This design was run with a modified .lib file in place of the original IHP SG13G2 PDK's. Gate delays, capacitances and power were changed (see the excerpt below), so these are not the results of the original IHP SG13G2. The PDK's .lef, .gds and wire RC files are unchanged.

--- config.mk ---
export PLATFORM = ihp-sg13g2
export DESIGN_NAME = dmem_port_arbiter
export DESIGN_NICKNAME = d
export VERILOG_FILES = /design/src/rtl/dmem_port_arbiter.sv
export SDC_FILE = /design/constraint.sdc
export NUM_CORES = 1
export LEC_CHECK = 0
export ABC_AREA = 1
export ABC_CLOCK_PERIOD_IN_PS = 2650
export BUFFER_PORTS_ARGS = -buffer_cell sg13g2_buf_2
export CAP_MARGIN = 20
export CORE_AREA = 25 25 515 518
export CTS_BUF_LIST = sg13g2_buf_16
export DETAILED_ROUTE_END_ITERATION = 10
export DIE_AREA = 0 0 540 543
export LIB_FILES = /design/modified/sg13g2_stdcell_typ_1p20V_25C.lib
export MAX_ROUTING_LAYER = Metal4
export SLEW_MARGIN = 0
export SYNTH_ARGS = -nofsm -noshare
export SYNTH_HDL_FRONTEND = slang
export SYNTH_SLANG_ARGS = --single-unit
--- constraint.sdc ---
create_clock -name clk -period 2.65 [get_ports clk]
set_input_delay 0.53 -clock clk [delete_from_list [all_inputs] [get_ports clk]]
set_output_delay 0.53 -clock clk [all_outputs]
set_load 0.01 [all_outputs]
--- src/rtl/dmem_port_arbiter.sv ---
// Shares the single Data_Memory port between the pipeline memory stage (CPU)
// and the coefficient-loader DMA, with burst locking and bounded starvation.
module dmem_port_arbiter #(
  parameter int DATA_W       = 256,
  parameter int ADDR_W       = 16,
  parameter int MAX_BURST    = 8,
  parameter int STARVE_LIMIT = 4
) (
  input  logic              clk,
  input  logic              rst,
  input  logic              cpu_req,
  input  logic              cpu_we,
  input  logic [ADDR_W-1:0] cpu_addr,
  input  logic [DATA_W-1:0] cpu_wdata,
  output logic              cpu_gnt,
  output logic              cpu_rvalid,
  output logic [DATA_W-1:0] cpu_rdata,
  output logic              stall_m,
  input  logic              dma_req,
  input  logic              dma_we,
  input  logic [ADDR_W-1:0] dma_addr,
  input  logic [DATA_W-1:0] dma_wdata,
  input  logic              dma_last,
  output logic              dma_gnt,
  output logic              dma_rvalid,
  output logic [DATA_W-1:0] dma_rdata,
  output logic              mem_we,
  output logic [ADDR_W-1:0] mem_addr,
  output logic [DATA_W-1:0] mem_wd,
  input  logic [DATA_W-1:0] mem_rd,
  output logic              dma_busy
);

  typedef enum logic {S_IDLE, S_BURST} state_t;

  localparam logic [7:0] LIMIT     = 8'(STARVE_LIMIT);
  localparam logic [7:0] BURST_MAX = 8'(MAX_BURST);

  state_t      r_state, w_state_nxt;
  logic [7:0]  r_burst_cnt, w_burst_cnt_nxt;
  logic [7:0]  r_cpu_wait, w_cpu_wait_nxt;
  logic [7:0]  r_dma_wait, w_dma_wait_nxt;
  logic        w_cpu_gnt, w_dma_gnt;
  logic        r_cpu_rvalid, r_dma_rvalid;
  logic [DATA_W-1:0] r_cpu_rdata, r_dma_rdata;

  // NOTE: every always_comb output gets a default first so no path leaves it
  // unassigned; that is what keeps synthesis from inferring latches.
  always_comb begin
    w_cpu_gnt       = 1'b0;
    w_dma_gnt       = 1'b0;
    w_state_nxt     = r_state;
    w_burst_cnt_nxt = r_burst_cnt;
    if (r_state == S_BURST && dma_req) begin
      // Locked: only a starved CPU may steal a single cycle; the lock survives.
      if (cpu_req && r_cpu_wait == LIMIT) begin
        w_cpu_gnt = 1'b1;
      end else begin
        w_dma_gnt       = 1'b1;
        w_burst_cnt_nxt = r_burst_cnt + 8'd1;
        if (dma_last || w_burst_cnt_nxt == BURST_MAX) begin
          w_state_nxt     = S_IDLE;
          w_burst_cnt_nxt = '0;
        end
      end
    end else begin
      // IDLE, or a burst abandoned by the DMA: this cycle is arbitrated fresh.
      w_state_nxt     = S_IDLE;
      w_burst_cnt_nxt = '0;
      if (dma_req && (!cpu_req || r_dma_wait == LIMIT)) begin
        w_dma_gnt = 1'b1;
        if (!dma_last && MAX_BURST > 1) begin
          w_state_nxt     = S_BURST;
          w_burst_cnt_nxt = 8'd1;
        end
      end else begin
        w_cpu_gnt = cpu_req;
      end
    end
  end

  // NOTE: grants are masked by rst so the memory port goes quiet the instant
  // reset asserts, not at the next clock edge.
  assign cpu_gnt  = rst & w_cpu_gnt;
  assign dma_gnt  = rst & w_dma_gnt;
  assign stall_m  = rst & cpu_req & ~w_cpu_gnt;
  assign dma_busy = (r_state == S_BURST);

  always_comb begin
    w_cpu_wait_nxt = '0;
    w_dma_wait_nxt = '0;
    if (cpu_req && !w_cpu_gnt)
      w_cpu_wait_nxt = (r_cpu_wait == LIMIT) ? LIMIT : r_cpu_wait + 8'd1;
    if (dma_req && !w_dma_gnt)
      w_dma_wait_nxt = (r_dma_wait == LIMIT) ? LIMIT : r_dma_wait + 8'd1;
  end

  always_comb begin
    mem_we   = 1'b0;
    mem_addr = '0;
    mem_wd   = '0;
    if (cpu_gnt) begin
      mem_we   = cpu_we;
      mem_addr = cpu_addr;
      mem_wd   = cpu_wdata;
    end else if (dma_gnt) begin
      mem_we   = dma_we;
      mem_addr = dma_addr;
      mem_wd   = dma_wdata;
    end
  end

  // NOTE: sequential state uses non-blocking assignments only, so every
  // register samples pre-edge values regardless of statement order.
  always_ff @(posedge clk or negedge rst) begin
    if (!rst) begin
      r_state      <= S_IDLE;
      r_burst_cnt  <= '0;
      r_cpu_wait   <= '0;
      r_dma_wait   <= '0;
      r_cpu_rvalid <= 1'b0;
      r_dma_rvalid <= 1'b0;
      r_cpu_rdata  <= '0;
      r_dma_rdata  <= '0;
    end else begin
      r_state      <= w_state_nxt;
      r_burst_cnt  <= w_burst_cnt_nxt;
      r_cpu_wait   <= w_cpu_wait_nxt;
      r_dma_wait   <= w_dma_wait_nxt;
      r_cpu_rvalid <= cpu_gnt & ~cpu_we;
      r_dma_rvalid <= dma_gnt & ~dma_we;
      if (cpu_gnt && !cpu_we) r_cpu_rdata <= mem_rd;
      if (dma_gnt && !dma_we) r_dma_rdata <= mem_rd;
    end
  end

  assign cpu_rvalid = r_cpu_rvalid;
  assign dma_rvalid = r_dma_rvalid;
  assign cpu_rdata  = r_cpu_rdata;
  assign dma_rdata  = r_dma_rdata;

endmodule

--- ihp-sg13g2_excerpts/config.mk ---
# Excerpt of ihp-sg13g2/config.mk
# A value set with ?= is a default, which the design's own settings replace.
export DONT_USE_CELLS += \
sg13g2_lgcp_1 \
sg13g2_sighold \
sg13g2_slgcp_1 \
sg13g2_dfrbp_2
export CORE_MARGIN ?= 17.5
export PLACE_DENSITY ?= 0.65
export MIN_ROUTING_LAYER    ?= Metal2
export MAX_ROUTING_LAYER    ?= Metal5
--- ihp-sg13g2_excerpts/tech.lef ---
# Excerpt of ihp-sg13g2/lef/sg13g2_tech.lef
LAYER Metal1
  TYPE ROUTING ;
  DIRECTION HORIZONTAL ;
  PITCH 0.42 ;
  WIDTH 0.16 ;
END Metal1
LAYER Metal2
  TYPE ROUTING ;
  DIRECTION VERTICAL ;
  PITCH 0.48 ;
  WIDTH 0.20 ;
END Metal2
LAYER Metal3
  TYPE ROUTING ;
  DIRECTION HORIZONTAL ;
  PITCH 0.42 ;
  WIDTH 0.20 ;
END Metal3
LAYER Metal4
  TYPE ROUTING ;
  DIRECTION VERTICAL ;
  PITCH 0.48 ;
  WIDTH 0.20 ;
END Metal4
LAYER Metal5
  TYPE ROUTING ;
  DIRECTION HORIZONTAL ;
  PITCH 0.42 ;
  WIDTH 0.20 ;
END Metal5
# Excerpt of ihp-sg13g2/lef/sg13g2_stdcell.lef
SITE CoreSite
  CLASS CORE ;
  SIZE 0.48 BY 3.78 ;
END CoreSite
--- ihp-sg13g2_excerpts/setRC.tcl ---
# Excerpt of ihp-sg13g2/setRC.tcl
# Resistance in kohm and capacitance in pF, per um of wire. Final timing uses extracted values instead.
set_layer_rc -layer Metal2 -resistance 2.53519E-03 -capacitance 1.69121E-04
set_layer_rc -layer Metal3 -resistance 1.54329E-03 -capacitance 1.82832E-04
set_layer_rc -layer Metal4 -resistance 6.31424E-04 -capacitance 1.66454E-04
set_layer_rc -layer Metal5 -resistance 6.84051E-04 -capacitance 8.57431E-05
set_wire_rc -signal -resistance 2.07259E-03 -capacitance 1.73072E-04
set_wire_rc -clock -resistance 2.48603E-03 -capacitance 1.44812E-04
--- ihp-sg13g2_excerpts/modified/cells.lib ---
/* modified .lib (not the original values) */
/* An excerpt, not the whole library; the values are the modified ones that the flow read. Cells:
   for some kinds of gate, the type with the most instances after synthesis of the first run. It
   also covers part of the worst setup path after synthesis of the first run. Delay tables are given
   for some arcs of that path, cut to the rows and columns near its slews and loads. Further tables
   are examples, with their first few index points only. Other cells, attributes and tables are
   omitted. */
/* /design/modified/sg13g2_stdcell_typ_1p20V_25C.lib (modified) */
library (sg13g2_stdcell_typ_1p20V_25C) {
  delay_model : table_lookup;
  capacitive_load_unit (1,pf);
  leakage_power_unit : "1pW";
  time_unit : "1ns";
  voltage_unit : "1V";
  input_threshold_pct_fall : 50;
  input_threshold_pct_rise : 50;
  nom_voltage : 1.2;
  output_threshold_pct_fall : 50;
  output_threshold_pct_rise : 50;
  slew_lower_threshold_pct_fall : 20;
  slew_lower_threshold_pct_rise : 20;
  slew_upper_threshold_pct_fall : 80;
  slew_upper_threshold_pct_rise : 80;
  power_lut_template (POWER_7x7ds1) {
    variable_1 : input_transition_time;
    variable_2 : total_output_net_capacitance;
  }
  lu_table_template (TIMING_DELAY_7x7ds1) {
    variable_1 : input_net_transition;
    variable_2 : total_output_net_capacitance;
  }
  power_lut_template (passive_POWER_7x1ds1) {
    variable_1 : input_transition_time;
  }
  cell (sg13g2_a21oi_1) {
    area : 9.072;
    cell_leakage_power : 157.978;
    pin (Y) {
      direction : "output";
      function : "!((A1*A2)+B1)";
      max_capacitance : 0.3;
      timing () {
        related_pin : "A1";
        timing_sense : negative_unate;
        timing_type : combinational;
        cell_rise (TIMING_DELAY_7x7ds1) {
          index_1 ("0.0186, 0.0966");
          index_2 ("0.001, 0.0234");
          values ( \
            "0.0567613, 0.216231", \
            "0.0879038, 0.255506" \
          );
        }
      }
    }
    pin (A1) {
      direction : "input";
      capacitance : 0.00316462;
    }
    pin (A2) {
      direction : "input";
      capacitance : 0.00320196;
    }
    pin (B1) {
      direction : "input";
      capacitance : 0.0030222;
    }
  }
  cell (sg13g2_and2_1) {
    area : 9.072;
    cell_leakage_power : 167.884;
    pin (X) {
      direction : "output";
      function : "(A*B)";
      max_capacitance : 0.3;
    }
    pin (A) {
      direction : "input";
      capacitance : 0.00305107;
    }
    pin (B) {
      direction : "input";
      capacitance : 0.00304334;
    }
  }
  cell (sg13g2_and3_1) {
    area : 12.7008;
    pin (X) {
      direction : "output";
      function : "(A*B*C)";
      max_capacitance : 0.3;
      timing () {
        related_pin : "C";
        timing_sense : positive_unate;
        timing_type : combinational;
        cell_rise (TIMING_DELAY_7x7ds1) {
          index_1 ("0.0186, 0.0966, 0.174, 0.3294");
          index_2 ("0.001, 0.0234");
          values ( \
            "0.0916397, 0.158708", \
            "0.11748, 0.18513", \
            "0.135973, 0.204921", \
            "0.164187, 0.235794" \
          );
        }
      }
    }
    pin (A) {
      direction : "input";
      capacitance : 0.00304286;
    }
    pin (B) {
      direction : "input";
      capacitance : 0.00301729;
    }
    pin (C) {
      direction : "input";
      capacitance : 0.00302698;
    }
  }
  cell (sg13g2_buf_2) {
    area : 9.072;
    cell_leakage_power : 234.193;
    pin (X) {
      direction : "output";
      function : "A";
      max_capacitance : 0.6;
    }
    pin (A) {
      direction : "input";
      capacitance : 0.00369316;
    }
  }
  cell (sg13g2_buf_8) {
    area : 23.5872;
    pin (X) {
      direction : "output";
      function : "A";
      max_capacitance : 2.4;
      timing () {
        related_pin : "A";
        timing_sense : positive_unate;
        timing_type : combinational;
        cell_rise (TIMING_DELAY_7x7ds1) {
          index_1 ("0.0186, 0.0966");
          index_2 ("0.001, 0.1872");
          values ( \
            "0.0620161, 0.142869", \
            "0.103983, 0.186141" \
          );
        }
      }
    }
    pin (A) {
      direction : "input";
      capacitance : 0.0120777;
    }
  }
  cell (sg13g2_dfrbpq_1) {
    area : 48.9888;
    cell_leakage_power : 975.086;
    pin (Q) {
      direction : "output";
      function : "IQ";
      max_capacitance : 0.3;
      timing () {
        related_pin : "CLK";
        timing_sense : non_unate;
        timing_type : rising_edge;
        cell_rise (TIMING_DELAY_7x7ds1) {
          index_1 ("0.0186, 0.0966");
          index_2 ("0.001, 0.0234, 0.039");
          values ( \
            "0.228216, 0.323472, 0.386713", \
            "0.283069, 0.379165, 0.442576" \
          );
        }
      }
    }
    pin (CLK) {
      direction : "input";
      capacitance : 0.00290816;
      internal_power () {
        rise_power (passive_POWER_7x1ds1) {
          index_1 ("0.0186, 0.0966");
          values ( \
            "0.00916884, 0.00884821" \
          );
        }
      }
    }
    pin (D) {
      direction : "input";
      capacitance : 0.0014906;
    }
    pin (RESET_B) {
      direction : "input";
      capacitance : 0.00534099;
    }
    ff (IQ,IQN) {
      clear : "RESET_B'";
      clocked_on : "CLK";
      next_state : "D";
    }
  }
  cell (sg13g2_inv_1) {
    area : 5.4432;
    cell_leakage_power : 86.9444;
    pin (Y) {
      direction : "output";
      function : "!(A)";
      max_capacitance : 0.3;
      timing () {
        related_pin : "A";
        timing_sense : negative_unate;
        timing_type : combinational;
        cell_fall (TIMING_DELAY_7x7ds1) {
          index_1 ("0.0186, 0.0966");
          index_2 ("0.001, 0.0234, 0.039");
          values ( \
            "0.0210768, 0.0764771, 0.113004", \
            "0.0420653, 0.124921, 0.164811" \
          );
        }
      }
      internal_power () {
        related_pin : "A";
        rise_power (POWER_7x7ds1) {
          index_1 ("0.0186, 0.0966");
          index_2 ("0.001, 0.0234");
          values ( \
            "0.000986941, 0.00126914", \
            "0.000986648, 0.00111205" \
          );
        }
      }
    }
    pin (A) {
      direction : "input";
      capacitance : 0.0029248;
    }
  }
  cell (sg13g2_nand2_1) {
    area : 7.2576;
    cell_leakage_power : 123.493;
    pin (Y) {
      direction : "output";
      function : "!(A*B)";
      max_capacitance : 0.3;
      timing () {
        related_pin : "A";
        timing_sense : negative_unate;
        timing_type : combinational;
        cell_rise (TIMING_DELAY_7x7ds1) {
          index_1 ("0.0186, 0.0966, 0.174");
          index_2 ("0.001, 0.0234, 0.039");
          values ( \
            "0.0270344, 0.103364, 0.154814", \
            "0.0520097, 0.15412, 0.207406", \
            "0.0644734, 0.194337, 0.253986" \
          );
        }
      }
    }
    pin (A) {
      direction : "input";
      capacitance : 0.0041846;
    }
    pin (B) {
      direction : "input";
      capacitance : 0.00431827;
    }
  }
  cell (sg13g2_nor2_1) {
    area : 7.2576;
    cell_leakage_power : 134.336;
    pin (Y) {
      direction : "output";
      function : "!(A+B)";
      max_capacitance : 0.3;
      timing () {
        related_pin : "A";
        timing_sense : negative_unate;
        timing_type : combinational;
        cell_rise (TIMING_DELAY_7x7ds1) {
          index_1 ("0.0186, 0.0966, 0.174");
          index_2 ("0.001, 0.0234");
          values ( \
            "0.0494985, 0.204042", \
            "0.0774205, 0.240767", \
            "0.0925922, 0.272811" \
          );
        }
      }
    }
    pin (A) {
      direction : "input";
      capacitance : 0.00398329;
    }
    pin (B) {
      direction : "input";
      capacitance : 0.00382397;
    }
  }
  cell (sg13g2_o21ai_1) {
    area : 9.072;
    cell_leakage_power : 138.038;
    pin (Y) {
      direction : "output";
      function : "!((A1+A2)*B1)";
      max_capacitance : 0.3;
      timing () {
        related_pin : "A1";
        timing_sense : negative_unate;
        timing_type : combinational;
        cell_fall (TIMING_DELAY_7x7ds1) {
          index_1 ("0.0186, 0.0966, 0.174");
          index_2 ("0.001, 0.0234");
          values ( \
            "0.041245, 0.125832", \
            "0.0651589, 0.157134", \
            "0.0799985, 0.183605" \
          );
        }
      }
      internal_power () {
        related_pin : "B1";
        rise_power (POWER_7x7ds1) {
          index_1 ("0.0186, 0.0966, 0.174");
          index_2 ("0.001, 0.0234");
          values ( \
            "0.00172614, 0.00224959", \
            "0.00156982, 0.00200902", \
            "0.00172095, 0.00186158" \
          );
        }
      }
    }
    pin (A1) {
      direction : "input";
      capacitance : 0.00380985;
    }
    pin (A2) {
      direction : "input";
      capacitance : 0.00377488;
    }
    pin (B1) {
      direction : "input";
      capacitance : 0.00362688;
    }
  }
  cell (sg13g2_xor2_1) {
    area : 14.5152;
    cell_leakage_power : 362.241;
    pin (X) {
      direction : "output";
      function : "(A^B)";
      max_capacitance : 0.3;
      timing () {
        related_pin : "A";
        timing_sense : non_unate;
        timing_type : combinational;
        cell_rise (TIMING_DELAY_7x7ds1) {
          index_1 ("0.0186, 0.0966");
          index_2 ("0.001, 0.0234");
          values ( \
            "0.0828039, 0.26884", \
            "0.123149, 0.315511" \
          );
        }
      }
    }
    pin (A) {
      direction : "input";
      capacitance : 0.00626234;
    }
    pin (B) {
      direction : "input";
      capacitance : 0.00559781;
    }
  }
}
The following results are with the modified .lib, not the original.
======== Use of the excerpt's cells after synthesis of the first run ========
cells by type
  library cell                   count  total area (um^2)
  o21ai_1                        1312   11902.5
  inv_1                          552    3004.6
  dfrbpq_1                       539    26405.0
  nand2_1                        287    2082.9
  buf_2                          113    1025.1
  buf_8                          48     1132.2
  nor2_1                         29     210.5
  and2_1                         4      36.3
  and3_1                         3      38.1
  a21oi_1                        3      27.2
  xor2_1                         2      29.0
  types not in the excerpt (14)  119    1154.0
  all cells                      3011   47047.4

======== Slew, load and delay along the worst setup path after synthesis of the first run ========
No wires, ideal clock.
start of the path
  kind .................................... input port to output port
  arrival at the input port ............... 0.5300 ns
arcs
  library cell  timing arc  edge in and out  input transition (ns)  load capacitance (pF)  cell delay (ns)  arrival at the output (ns)
  buf_2         A -> X      rise -> rise     0.0000                 0.0225                 0.0888           0.6188
  inv_1         A -> Y      rise -> fall     0.0625                 0.0080                 0.0550           0.6737
  nor2_1        A -> Y      fall -> rise     0.0410                 0.0068                 0.0983           0.7721
  and3_1        C -> X      rise -> rise     0.0987                 0.0123                 0.1521           0.9242
  buf_8         A -> X      rise -> rise     0.0608                 0.0491                 0.1058           1.0299
  o21ai_1       A1 -> Y     rise -> fall     0.0436                 0.0050                 0.0644           1.0944
  buf_4         A -> X      fall -> fall     0.0515                 0.0703                 0.1405           1.2349
  buf_8         A -> X      fall -> fall     0.0746                 0.0404                 0.1152           1.3501
  buf_2         A -> X      fall -> fall     0.0358                 0.0356                 0.1285           1.4786
  o21ai_1       A2 -> Y     fall -> rise     0.0733                 0.0100                 0.1284           1.6070
at the end point
  arrival time ............................ 1.6070 ns
  required time ........................... 2.1200 ns
  path slack .............................. 0.5130 ns

The following results are with the modified .lib, not the original.
==> out/metrics.yaml, run 1 <==
sta:
  finClkSkew_ps: 49.3
  max_freq_ghz: 0.349
  hold_violations: 0
  period_share_pct: 108
  maxSlewViolCount: 0
  holdWs_ps: 287
  finalWorstSetupSlack_ps: -216
  drv_fanout: 2
  setup_viol: 267
  rsz0062_at_grt: "true"
  finalCriticalPeriod_ps: 2870
  tightest_slew_ps: 539
  slew_headroom_pct: 78.5
worst_hold_path:
  min-delay-start: "mem_rd[175]"
  hold_path_class: "input port to register"
  hold_end: "cpu_rdata[175]"
  worstHoldPathCells: 3
synth:
  synth_cell_types: 25
  synth_ff_type: "dfrbpq_1"
  yosys-top-cells-area: "dfrbpq_1 (56%), o21ai_1 (25%), inv_1 (6.4%)"
  yosysSeqAreaShare_pct: 56.1
  yosysTopAreaCellShare_pct: 56.1
  synth-seq-cells: 539
  synth_warnings: 1
  post_synth.cell_area_avg_um2: 15.6
  syn_inst: 3011
  synth_area_um2: 47000
  synth_nets: 3818
  yosysTopAreaCell: "dfrbpq_1"
critical_path:
  crit_fanout: 8
  start_kind: "register"
  ff2ff_path_depth: 18
  r2r-start: "r_cpu_wait[2]"
  critPathCaptureType: "primary output"
  crit_family: "buffers and inverters"
  crit_arrival_ps: 2340
  rrSetupSlack_ps: 100
  critical_path_class: "register to primary output"
  cp_slowest_cell: "dfrbpq_2"
  cpPeakStageDelay_ps: 290
  cp_num_buf_inv: 6
  timing.rr.end: "dma_rdata[176]"
  path_cells: "nor2_2 -> nand2_2 -> o21ai_1 -> o21ai_1 -> nor3_2 -> buf_8 -> buf_2 -> buf_8 -> buf_2 -> nand2_1 -> o21ai_1 -> buf_2 -> buf_8"
  critPathRequiredTime_ps: 2120
routing:
  dr_total_vias: 31400
  wl_um: 304000
  first_pass_iters: 5
  drt-vias-per-instance: 6.17
  drtIter0Drc: 3002
  remaining_drc_errors: 0
  wl_per_cell_um: 59.6
  drtAntennaViolNets: 0
cells_and_area:
  post-route-util_pct: 29.4
  drive_gt1_share_pct: 39.9
  layout_commonest_cell: "buf_2"
  layout_common_cells: "buf_2 (1,650), o21ai_1 (1,312), inv_1 (548), dfrbpq_1 (525), buf_1 (362)"
  layout.nets: 5846
  syn2layout_area_growth_pct: 50.3
grt:
  grt_pass1_wl_um: 382000
  use_metal2_pct: 24.8
  grt_max_degree: 17
  grt.total_usage_pct: 17.7
  busiest_layer: "Metal3"
  antenna_found_initial: 55
  grt_use_metal3_pct: 25.3
  use_metal4_pct: 1.07
  grt_overflow: 0
  grt_pass1_vias: 31800
power_and_ir_drop:
  p_leak_nw: 11700
  irDropWorstVdd_mv: 7.12
  powerDensity_nw_per_um2: 352
clock_tree:
  clk_latency_ps: 480
  clk_pin_slew_worst_paths_ps: 40
  cts_tree: "done"
  cts_sinks: 539
  postCtsHoldBufs: 0
  clk_path_buf_depth: 3
  cts_root_buffer: "buf_16"
  htree_levels: 4
  cts_made_buffers: 85
floorplan:
  tapCellCount: 0
  core_um2: 240000
  die_w_um: 540
  die_h_um: 543
  start_util_pct: 19.6
  fp-row-count: 130
  io_pins: 1598
  die_area_um2: 293000
status:
  violations: "fanout limit, setup timing"
  outcome: "complete, but fails checks"
placed_design:
  dp_hpwl_um: 273000
  gp_congestion: 1.03
  io_buffers: 1597
flow_run:
  maxCapViolations: 0
## routing by layer
metal | part of all wire (%) | wire length [µm]
Metal2 | 40 | 123000
Metal3 | 55 | 166000
Metal5 | 0 | 0
Metal4 | 5.0 | 15000
## per-stage QoR
stage	cells	worst slack, ps	area, µm²	setup TNS, ps	total power [mW]
after detailed placement	4904	-698	63400	-43430	16.7
final	5096	-216	70700	-26340	24.9
after global routing	5095	-442	70700	-83840	25.7
after floorplan	3011	513	47000	0	13.1
after global placement	4900	-724	63300	-48710	16.6
after CTS	5043	-315	69700	-63530	24.8
## sequential cells by signal (all words and copies together) (netlist names)
register	count
dma_rvalid	1
cpu_rdata	256
r_cpu_wait	8
cpu_rvalid	1
r_burst_cnt	8
dma_busy	1
dma_rdata	256
r_dma_wait	8
## worst max-delay path by stage
| stage | from | endpoint | slack [ps] | cells after the start |
|---|---|---|---|---|
| after global placement | rst | mem_wd[27] | -720 | 9 |
| after global routing | r_cpu_wait[2] | mem_wd[27] | -440 | 12 |
| after CTS | r_dma_wait[2] | mem_wd[68] | -320 | 13 |
| after detailed placement | rst | mem_wd[27] | -700 | 9 |
| after floorplan | dma_req | mem_wd[10] | 510 | 10 |
| final | r_dma_wait[0] | mem_wd[78] | -220 | 13 |
## repair_timing
action / CTS / global route
setup buffers: 50 / 18
pin swaps: 23 / 26
hold endpoints to repair: 0 / 0
endpoints found under the setup margin: 281 / 770
resized for setup: 257 / 111
cloned: 0 / 0
## synthesized netlist by cell type (2+ instances only)
cell type	n
buf_8	48
dfrbpq_1	539
buf_16	2
buf_4	15
xor2_1	2
buf_2	113
nand2_1	287
o21ai_1	1312
nor2b_1	4
and3_1	3
nor3_2	2
nand2_2	3
and2_1	4
nor2b_2	2
buf_1	62
nand2b_1	3
nor2_2	2
inv_1	552
nor2_1	29
a21oi_1	3
nand3_1	3
nor3_1	18
## cell families after synthesis
group           Yosys count  synth area share, %
flops                   539                 56.1
xor+xnor                  2               0.0617
compound gates         1315                 25.4
simple gates            362                 5.86
buf+inv                 793                 12.6
## worst reg2reg max path: cells and delay by family, from the launching register on
kind / cells / stage delay [ps]
buf+inv: 11 / 1340
compound gates: 4 / 510
flops: 1 / 270
simple gates: 3 / 250
## layout make-up
| cell class | count | area, µm² |
|---|---|---|
| Fill cell | 16400 | 170000 |
| Clock buffer | 97 | 4400 |
| Antenna cell | 46 | 250 |
| Inverter | 553 | 3020 |
| Multi-Input combinational cell | 1679 | 15000 |
| Sequential cell | 539 | 26400 |
| Timing Repair Buffer | 2181 | 21600 |
| Clock inverter | 1 | 10.9 |
## where the power goes
| group | internal, mW | switching (mW) |
|---|---|---|
| clock | 4.88 | 3.09 |
| sequential | 10.9 | 0.819 |
| combinational | 1.85 | 3.30 |
| total | 17.6 | 7.20 |
Power figures use the tool's default switching activity.
==> run 2, diff against run 1 <==
--- a/config.mk
+++ b/config.mk
@@ -5,14 +5,12 @@
 export SDC_FILE = /design/constraint.sdc
 export NUM_CORES = 1
 export LEC_CHECK = 0
-export ABC_AREA = 1
-export ABC_CLOCK_PERIOD_IN_PS = 2650
 export BUFFER_PORTS_ARGS = -buffer_cell sg13g2_buf_2
 export CAP_MARGIN = 20
-export CORE_AREA = 25 25 515 518
+export CORE_AREA = 25 25 514 517
 export CTS_BUF_LIST = sg13g2_buf_16
 export DETAILED_ROUTE_END_ITERATION = 10
-export DIE_AREA = 0 0 540 543
+export DIE_AREA = 0 0 539 542
 export LIB_FILES = /design/modified/sg13g2_stdcell_typ_1p20V_25C.lib
 export MAX_ROUTING_LAYER = Metal4
 export SLEW_MARGIN = 0
==> constraint.sdc (replaced) <==
create_clock -name clk -period 2.65 [get_ports clk]
set_input_delay 0.6625 -clock clk [delete_from_list [all_inputs] [get_ports clk]]
set_output_delay 0.6625 -clock clk [all_outputs]
set_load 0.01 [all_outputs]
The following results are with the modified .lib, not the original.
==> run 2 against run 1 <==
  * The flow still finishes with violations (fanout limit, setup timing)
  * Register-to-register slack about the same
  * Sequential share of layout area decreased by 1.4 points
  * Hold slack improved by 160 ps
  * Critical path type unchanged
  * Largest cell class unchanged
==> out/metrics.yaml, run 2 <==
power_and_ir_drop:
  power_frac_clock_pct: 31.4
  finalPower_mw: 25.2
  p_sw_mw: 6.51
  power_frac_seq_pct: 46.6
  internal-power_mw: 18.6
  p_leak_nw: 11600
  powerDensity_nw_per_um2: 343
  pwr-share-comb_pct: 22.0
  irDropWorstVdd_mv: 9.89
  p_sw_share_pct: 25.9
routing:
  wl_metal2_um: 123000
  wl_metal3_um: 129000
  first_pass_iters: 5
  drtAntennaViolNets: 0
  wl_um: 261000
  dr_total_vias: 25200
  drtIter0Drc: 1953
  wl_per_cell_um: 62.7
  wl_metal4_um: 9510
  drt-vias-per-instance: 6.07
  remaining_drc_errors: 0
cells_and_area:
  syn2layout_area_growth_pct: 38.8
  post-route-util_pct: 30.8
  layout_commonest_cell: "buf_2"
  layout_common_cells: "buf_2 (1,632), mux2_2 (606), and2_1 (550), dfrbpq_1 (531), buf_1 (238)"
  drive_gt1_share_pct: 61.0
  layout.nets: 4925
synth:
  synthSimpleGateAreaFrac_pct: 11.0
  synth_xor_area_share_pct: 0.384
  synth_compound_area_share_pct: 0.370
  yosys-top-cells-area: "dfrbpq_1 (50%), mux2_2 (23%), and2_1 (9.4%)"
  yosysSeqAreaShare_pct: 49.9
  yosysTopAreaCell: "dfrbpq_1"
  synth_area_um2: 52900
  synth_comb_area_leader: "multiplexers"
  synth-seq-cells: 539
  synth_ff_type: "dfrbpq_1"
  synth_cell_types: 33
  synth_common_cells: "mux2_2 (600), and2_1 (550), dfrbpq_1 (539), mux2_1 (186), buf_16 (80)"
  yosysTopAreaCellShare_pct: 49.9
  post_synth.cell_area_avg_um2: 24.4
  post-synth-top-count-cell: "mux2_2"
  synthMuxAreaShare_pct: 29.0
  synth_nets: 2976
  synth_warnings: 1
  syn_inst: 2169
clock_tree:
  clk_pin_slew_worst_paths_ps: 30
  cts_sinks: 539
  cts_root_buffer: "buf_16"
  cts_tree: "done"
  cts_made_buffers: 85
  postCtsHoldBufs: 0
  clk_latency_ps: 470
  htree_levels: 4
  clk_path_buf_depth: 3
critical_path:
  timing.rr.end: "dma_rdata[56]"
  start_kind: "register"
  critical_path_class: "register to primary output"
  cp-startpoint: "r_dma_wait[7]"
  rrSetupSlack_ps: 100
  r2r-start: "r_dma_wait[7]"
  crit_fanout: 6
  ff2ff_path_depth: 11
  critPathCaptureType: "primary output"
  critPathRequiredTime_ps: 1990
  crit_arrival_ps: 2490
grt:
  antenna_found_initial: 40
  grt_pass1_vias: 26800
  grt_pass1_wl_um: 324000
  grt_overflow: 0
  grt_max_degree: 17
  grt.total_usage_pct: 15.1
sta:
  drv_fanout: 1
  period_share_pct: 119
  hold_violations: 0
  rsz0062_at_grt: "true"
  slew_headroom_pct: 80.2
  maxSlewViolCount: 0
  setup_viol: 276
  max_freq_ghz: 0.317
  tightest_slew_ps: 495
  finalCriticalPeriod_ps: 3150
  holdWs_ps: 451
  finalWorstSetupSlack_ps: -500
  finClkSkew_ps: 57.8
placed_design:
  io_buffers: 1597
  dp_hpwl_um: 236000
  gp_congestion: 0.923
status:
  outcome: "complete, but fails checks"
  violations: "fanout limit, setup timing"
worst_hold_path:
  hold_path_class: "register to register"
  hold_end: "r_burst_cnt[3]"
  min-delay-start: "r_burst_cnt[3]"
  worstHoldPathCells: 2
floorplan:
  die_h_um: 542
  tapCellCount: 0
  core_um2: 238000
  io_pins: 1598
  fp-row-count: 129
  die_w_um: 539
  start_util_pct: 22.2
  die_area_um2: 292000
flow_run:
  maxCapViolations: 0
==> run 2: layout make-up <==
type / instances / area [µm²]
antenna: 28 / 152
clock buffer: 97 / 4400
clock inverter: 2 / 16.3
fill: 15300 / 165000
inverter: 6 / 34.5
multi-input combinational: 1448 / 21600
sequential: 539 / 26400
timing repair buffer: 2038 / 20800
==> run 2: how the worst max path moves through the flow <==
stage                  end  cells past startpoint
2_1_floorplan  mem_wd[100]                      8
3_3_place_gp       cpu_gnt                      9
3_5_place_dp       cpu_gnt                      9
4_1_cts        mem_wd[182]                      9
5_1_grt        mem_wd[157]                      9
6_report        mem_wd[69]                      8
==> run 2: per-layer routing <==
metal	share of wire, %	GRT usage [%]
Metal3	49	19.3
Metal4	3.6	0.552
Metal2	47	24.4
Metal5	0	-
==> run 2: worst max-delay path, stage by stage (launching register included) <==
cell and delay, ps:
dfrbpq_2 280, nor4_2 220, nand4_1 210, a221oi_1 280, buf_4 270, buf_1 210
buf_16 140, mux2_2 310, buf_2 140
==> run 2: through the flow <==
stage,area [µm²],worst slack (ps),TNS (ps),instances
2_1_floorplan,52900,148,0,2169
3_3_place_gp,67400,-362,-75590,4009
3_5_place_dp,67500,-354,-64170,4015
4_1_cts,73100,-583,-140680,4129
5_1_grt,73400,-721,-176580,4157
6_report,73400,-500,-107340,4158
==> run 2: timing repair <==
item	CTS	global route
gates resized for setup	106	22
setup buffers	15	6
endpoints found under the setup margin	276	278
pin swaps	5	1
==> run 2: logic make-up (layout without fill, tap and decap cells) <==
family | after synthesis | count (layout)
xor gates and xnor gates | 14 | 14
DFF | 539 | 539
and+or+nand+nor | 629 | 629
AOI/OAI and AO/OA | 19 | 19
other | 0 | 28
muxes | 786 | 786
buffers and inverters | 182 | 2143
==> run 2: power by group through the flow <==
stage / registers [mW] / clock network, mW / logic [mW]
global route: 11.9 / 8.26 / 5.85
global placement: 11.8 / 0 / 5.40
floorplan: 11.8 / 0 / 2.10
CTS: 11.7 / 7.95 / 5.55
finish: 11.7 / 7.90 / 5.54
detailed placement: 11.7 / 0 / 5.46
==> run 3, diff against run 2 <==
==> constraint.sdc (replaced) <==
create_clock -name clk -period 3.6 [get_ports clk]
set_input_delay 0.9 -clock clk [delete_from_list [all_inputs] [get_ports clk]]
set_output_delay 0.9 -clock clk [all_outputs]
set_load 0.01 [all_outputs]
The following results are with the modified .lib, not the original.
==> run 3 against run 2 <==
  * Clock skew shrank 18 ps
  * Via count shrank 1.5%
  * Combinational power shrank 29%
  * First-iteration DRC count grew 1.7%
  * Worst setup slack gained 640 ps
  * Sequential share of layout area grew 1.4 points
  * Global-route usage shrank 0.097 points
  * Register-to-register slack gained 770 ps
  * The run ends with fanout limit unresolved
  * Critical path depth grew 2
==> out/metrics.yaml, run 3 (synthesis gave the netlist of run 2 again) <==
clock_tree:
  cts_tree: "done"
  clk_latency_ps: 470
  clk_path_buf_depth: 3
  clk_pin_slew_worst_paths_ps: 30
  postCtsHoldBufs: 0
  htree_levels: 4
  cts_sinks: 539
  cts_root_buffer: "buf_16"
  cts_made_buffers: 85
routing:
  remaining_drc_errors: 0
  wl_metal4_um: 8250
  wl_um: 259000
  wl_metal2_um: 124000
  drt-vias-per-instance: 6.09
  wl_per_cell_um: 63.5
  first_pass_iters: 5
  dr_total_vias: 24900
  wl_metal3_um: 127000
  drtIter0Drc: 1986
  drtAntennaViolNets: 0
sta:
  setup_viol: 0
  maxSlewViolCount: 0
  period_share_pct: 96.1
  drv_fanout: 1
  finalCriticalPeriod_ps: 3460
  finClkSkew_ps: 40.2
  setup_tns_ps: 0
  tightest_slew_ps: 587
  holdWs_ps: 441
  max_freq_ghz: 0.289
  slew_headroom_pct: 76.6
  hold_violations: 0
critical_path:
  critPathRequiredTime_ps: 2700
  cp_common_cell: "buf_8"
  cpPeakStageDelay_ps: 300
  crit_fanout: 8
  cp_slowest_cell: "dfrbpq_1"
  path_cells: "nor4_2 -> nand4_1 -> a221oi_1 -> buf_2 -> buf_8 -> buf_8 -> buf_1 -> buf_8 -> mux2_2 -> buf_2"
  cp_num_buf_inv: 6
  start_kind: "register"
  crit_family: "buffers and inverters"
  crit_arrival_ps: 2560
  critical_path_class: "register to primary output"
  critPathCaptureType: "primary output"
grt:
  grt_pass1_wl_um: 320000
  grt_max_degree: 17
  grt_overflow: 0
  grt.total_usage_pct: 15.0
  antenna_found_initial: 43
  grt_pass1_vias: 26100
cells_and_area:
  post-route-util_pct: 29.7
  layout_common_cells: "buf_2 (1,665), mux2_2 (600), and2_1 (550), dfrbpq_1 (538), buf_1 (240)"
  layout.nets: 4849
  layout_commonest_cell: "buf_2"
  syn2layout_area_growth_pct: 33.5
  drive_gt1_share_pct: 59.9
floorplan:
  tapCellCount: 0
  die_w_um: 539
  start_util_pct: 22.2
  core_um2: 238000
  io_pins: 1598
  fp-row-count: 129
  die_area_um2: 292000
  die_h_um: 542
power_and_ir_drop:
  p_leak_nw: 11700
  irDropWorstVdd_mv: 3.44
  powerDensity_nw_per_um2: 260
status:
  outcome: "complete, but fails checks"
  violations: "fanout limit"
placed_design:
  dp_hpwl_um: 235000
  gp_congestion: 0.930
  io_buffers: 1597
worst_hold_path:
  hold_path_class: "register to register"
flow_run:
  maxCapViolations: 0
==> run 3: cell types whose count changed in the layout (fill, tap and decap cells not counted), sizes merged <==
cell / change
buf: -76
antennanp: +2
inv: -1
==> run 3: final cells by class <==
| class | count | area (µm²) |
|---|---|---|
| clock inverters | 1 | 10.9 |
| clock buffers | 97 | 4400 |
| inverters | 6 | 34.5 |
| flip-flops and latches | 539 | 26400 |
| fillers | 15600 | 167000 |
| repair buffers | 1962 | 18100 |
| multi-input cells | 1448 | 21600 |
| diodes | 30 | 163 |
==> run 3: what timing repair did <==
item | in CTS | in global routing
endpoints found under the setup margin | 273 | 179
resized for setup | 11 | 24
setup buffers | 2 | 0
cloned | 0 | 0
pin swaps | 2 | 3
==> run 3: power breakdown <==
group	switching [mW]	internal, mW
Clock	2.22	3.59
Combinational	1.95	1.97
Sequential	0.591	8.03
Total	4.76	13.6
==> run 3: worst paths after layout <==
| kind | startpoint | depth (start not counted) | slack [ps] | to |
|---|---|---|---|---|
| max in group asynchronous | rst | 7 | 1210 | cpu_rdata[131] |
| worst min register to register | r_burst_cnt[3] | 2 | 440 | r_burst_cnt[3] |
| min in group asynchronous | rst | 3 | 1140 | dma_busy |
| worst max register to register | r_dma_wait[3] | 8 | 870 | cpu_rdata[134] |
| worst min-delay path | r_burst_cnt[3] | 2 | 440 | r_burst_cnt[3] |
| worst max-delay path | r_dma_wait[3] | 10 | 140 | mem_wd[53] |
==> run 3: per-layer routing <==
metal | vias up | global-route usage, % | part of all wire (%)
Metal5 | - | - | 0
Metal4 | 0 | 0.493 | 3.2
Metal3 | 696 | 19.0 | 49
Metal2 | 12500 | 24.5 | 48
Metal1 | 11600 | - | -
==> run 3: metrics by stage <==
stage / setup WS [ps] / area [µm²] / cells / power, mW
2_1_floorplan: 623 / 52900 / 2169 / 10.3
3_3_place_gp: -381 / 65900 / 3954 / 12.5
3_5_place_dp: -373 / 65900 / 3954 / 12.6
4_1_cts: 3.41 / 70400 / 4053 / 18.4
5_1_grt: -13.2 / 70600 / 4083 / 18.9
6_report: 141 / 70600 / 4083 / 18.4
==> run 3: worst register-to-register path, stage delays in order, from the launching register on <==
cell and delay (ps):
dfrbpq_1 300, nor4_2 230, nand4_1 250, buf_1 170, a221oi_1 520, buf_8 270, buf_1 280, buf_2 260
mux2_2 270
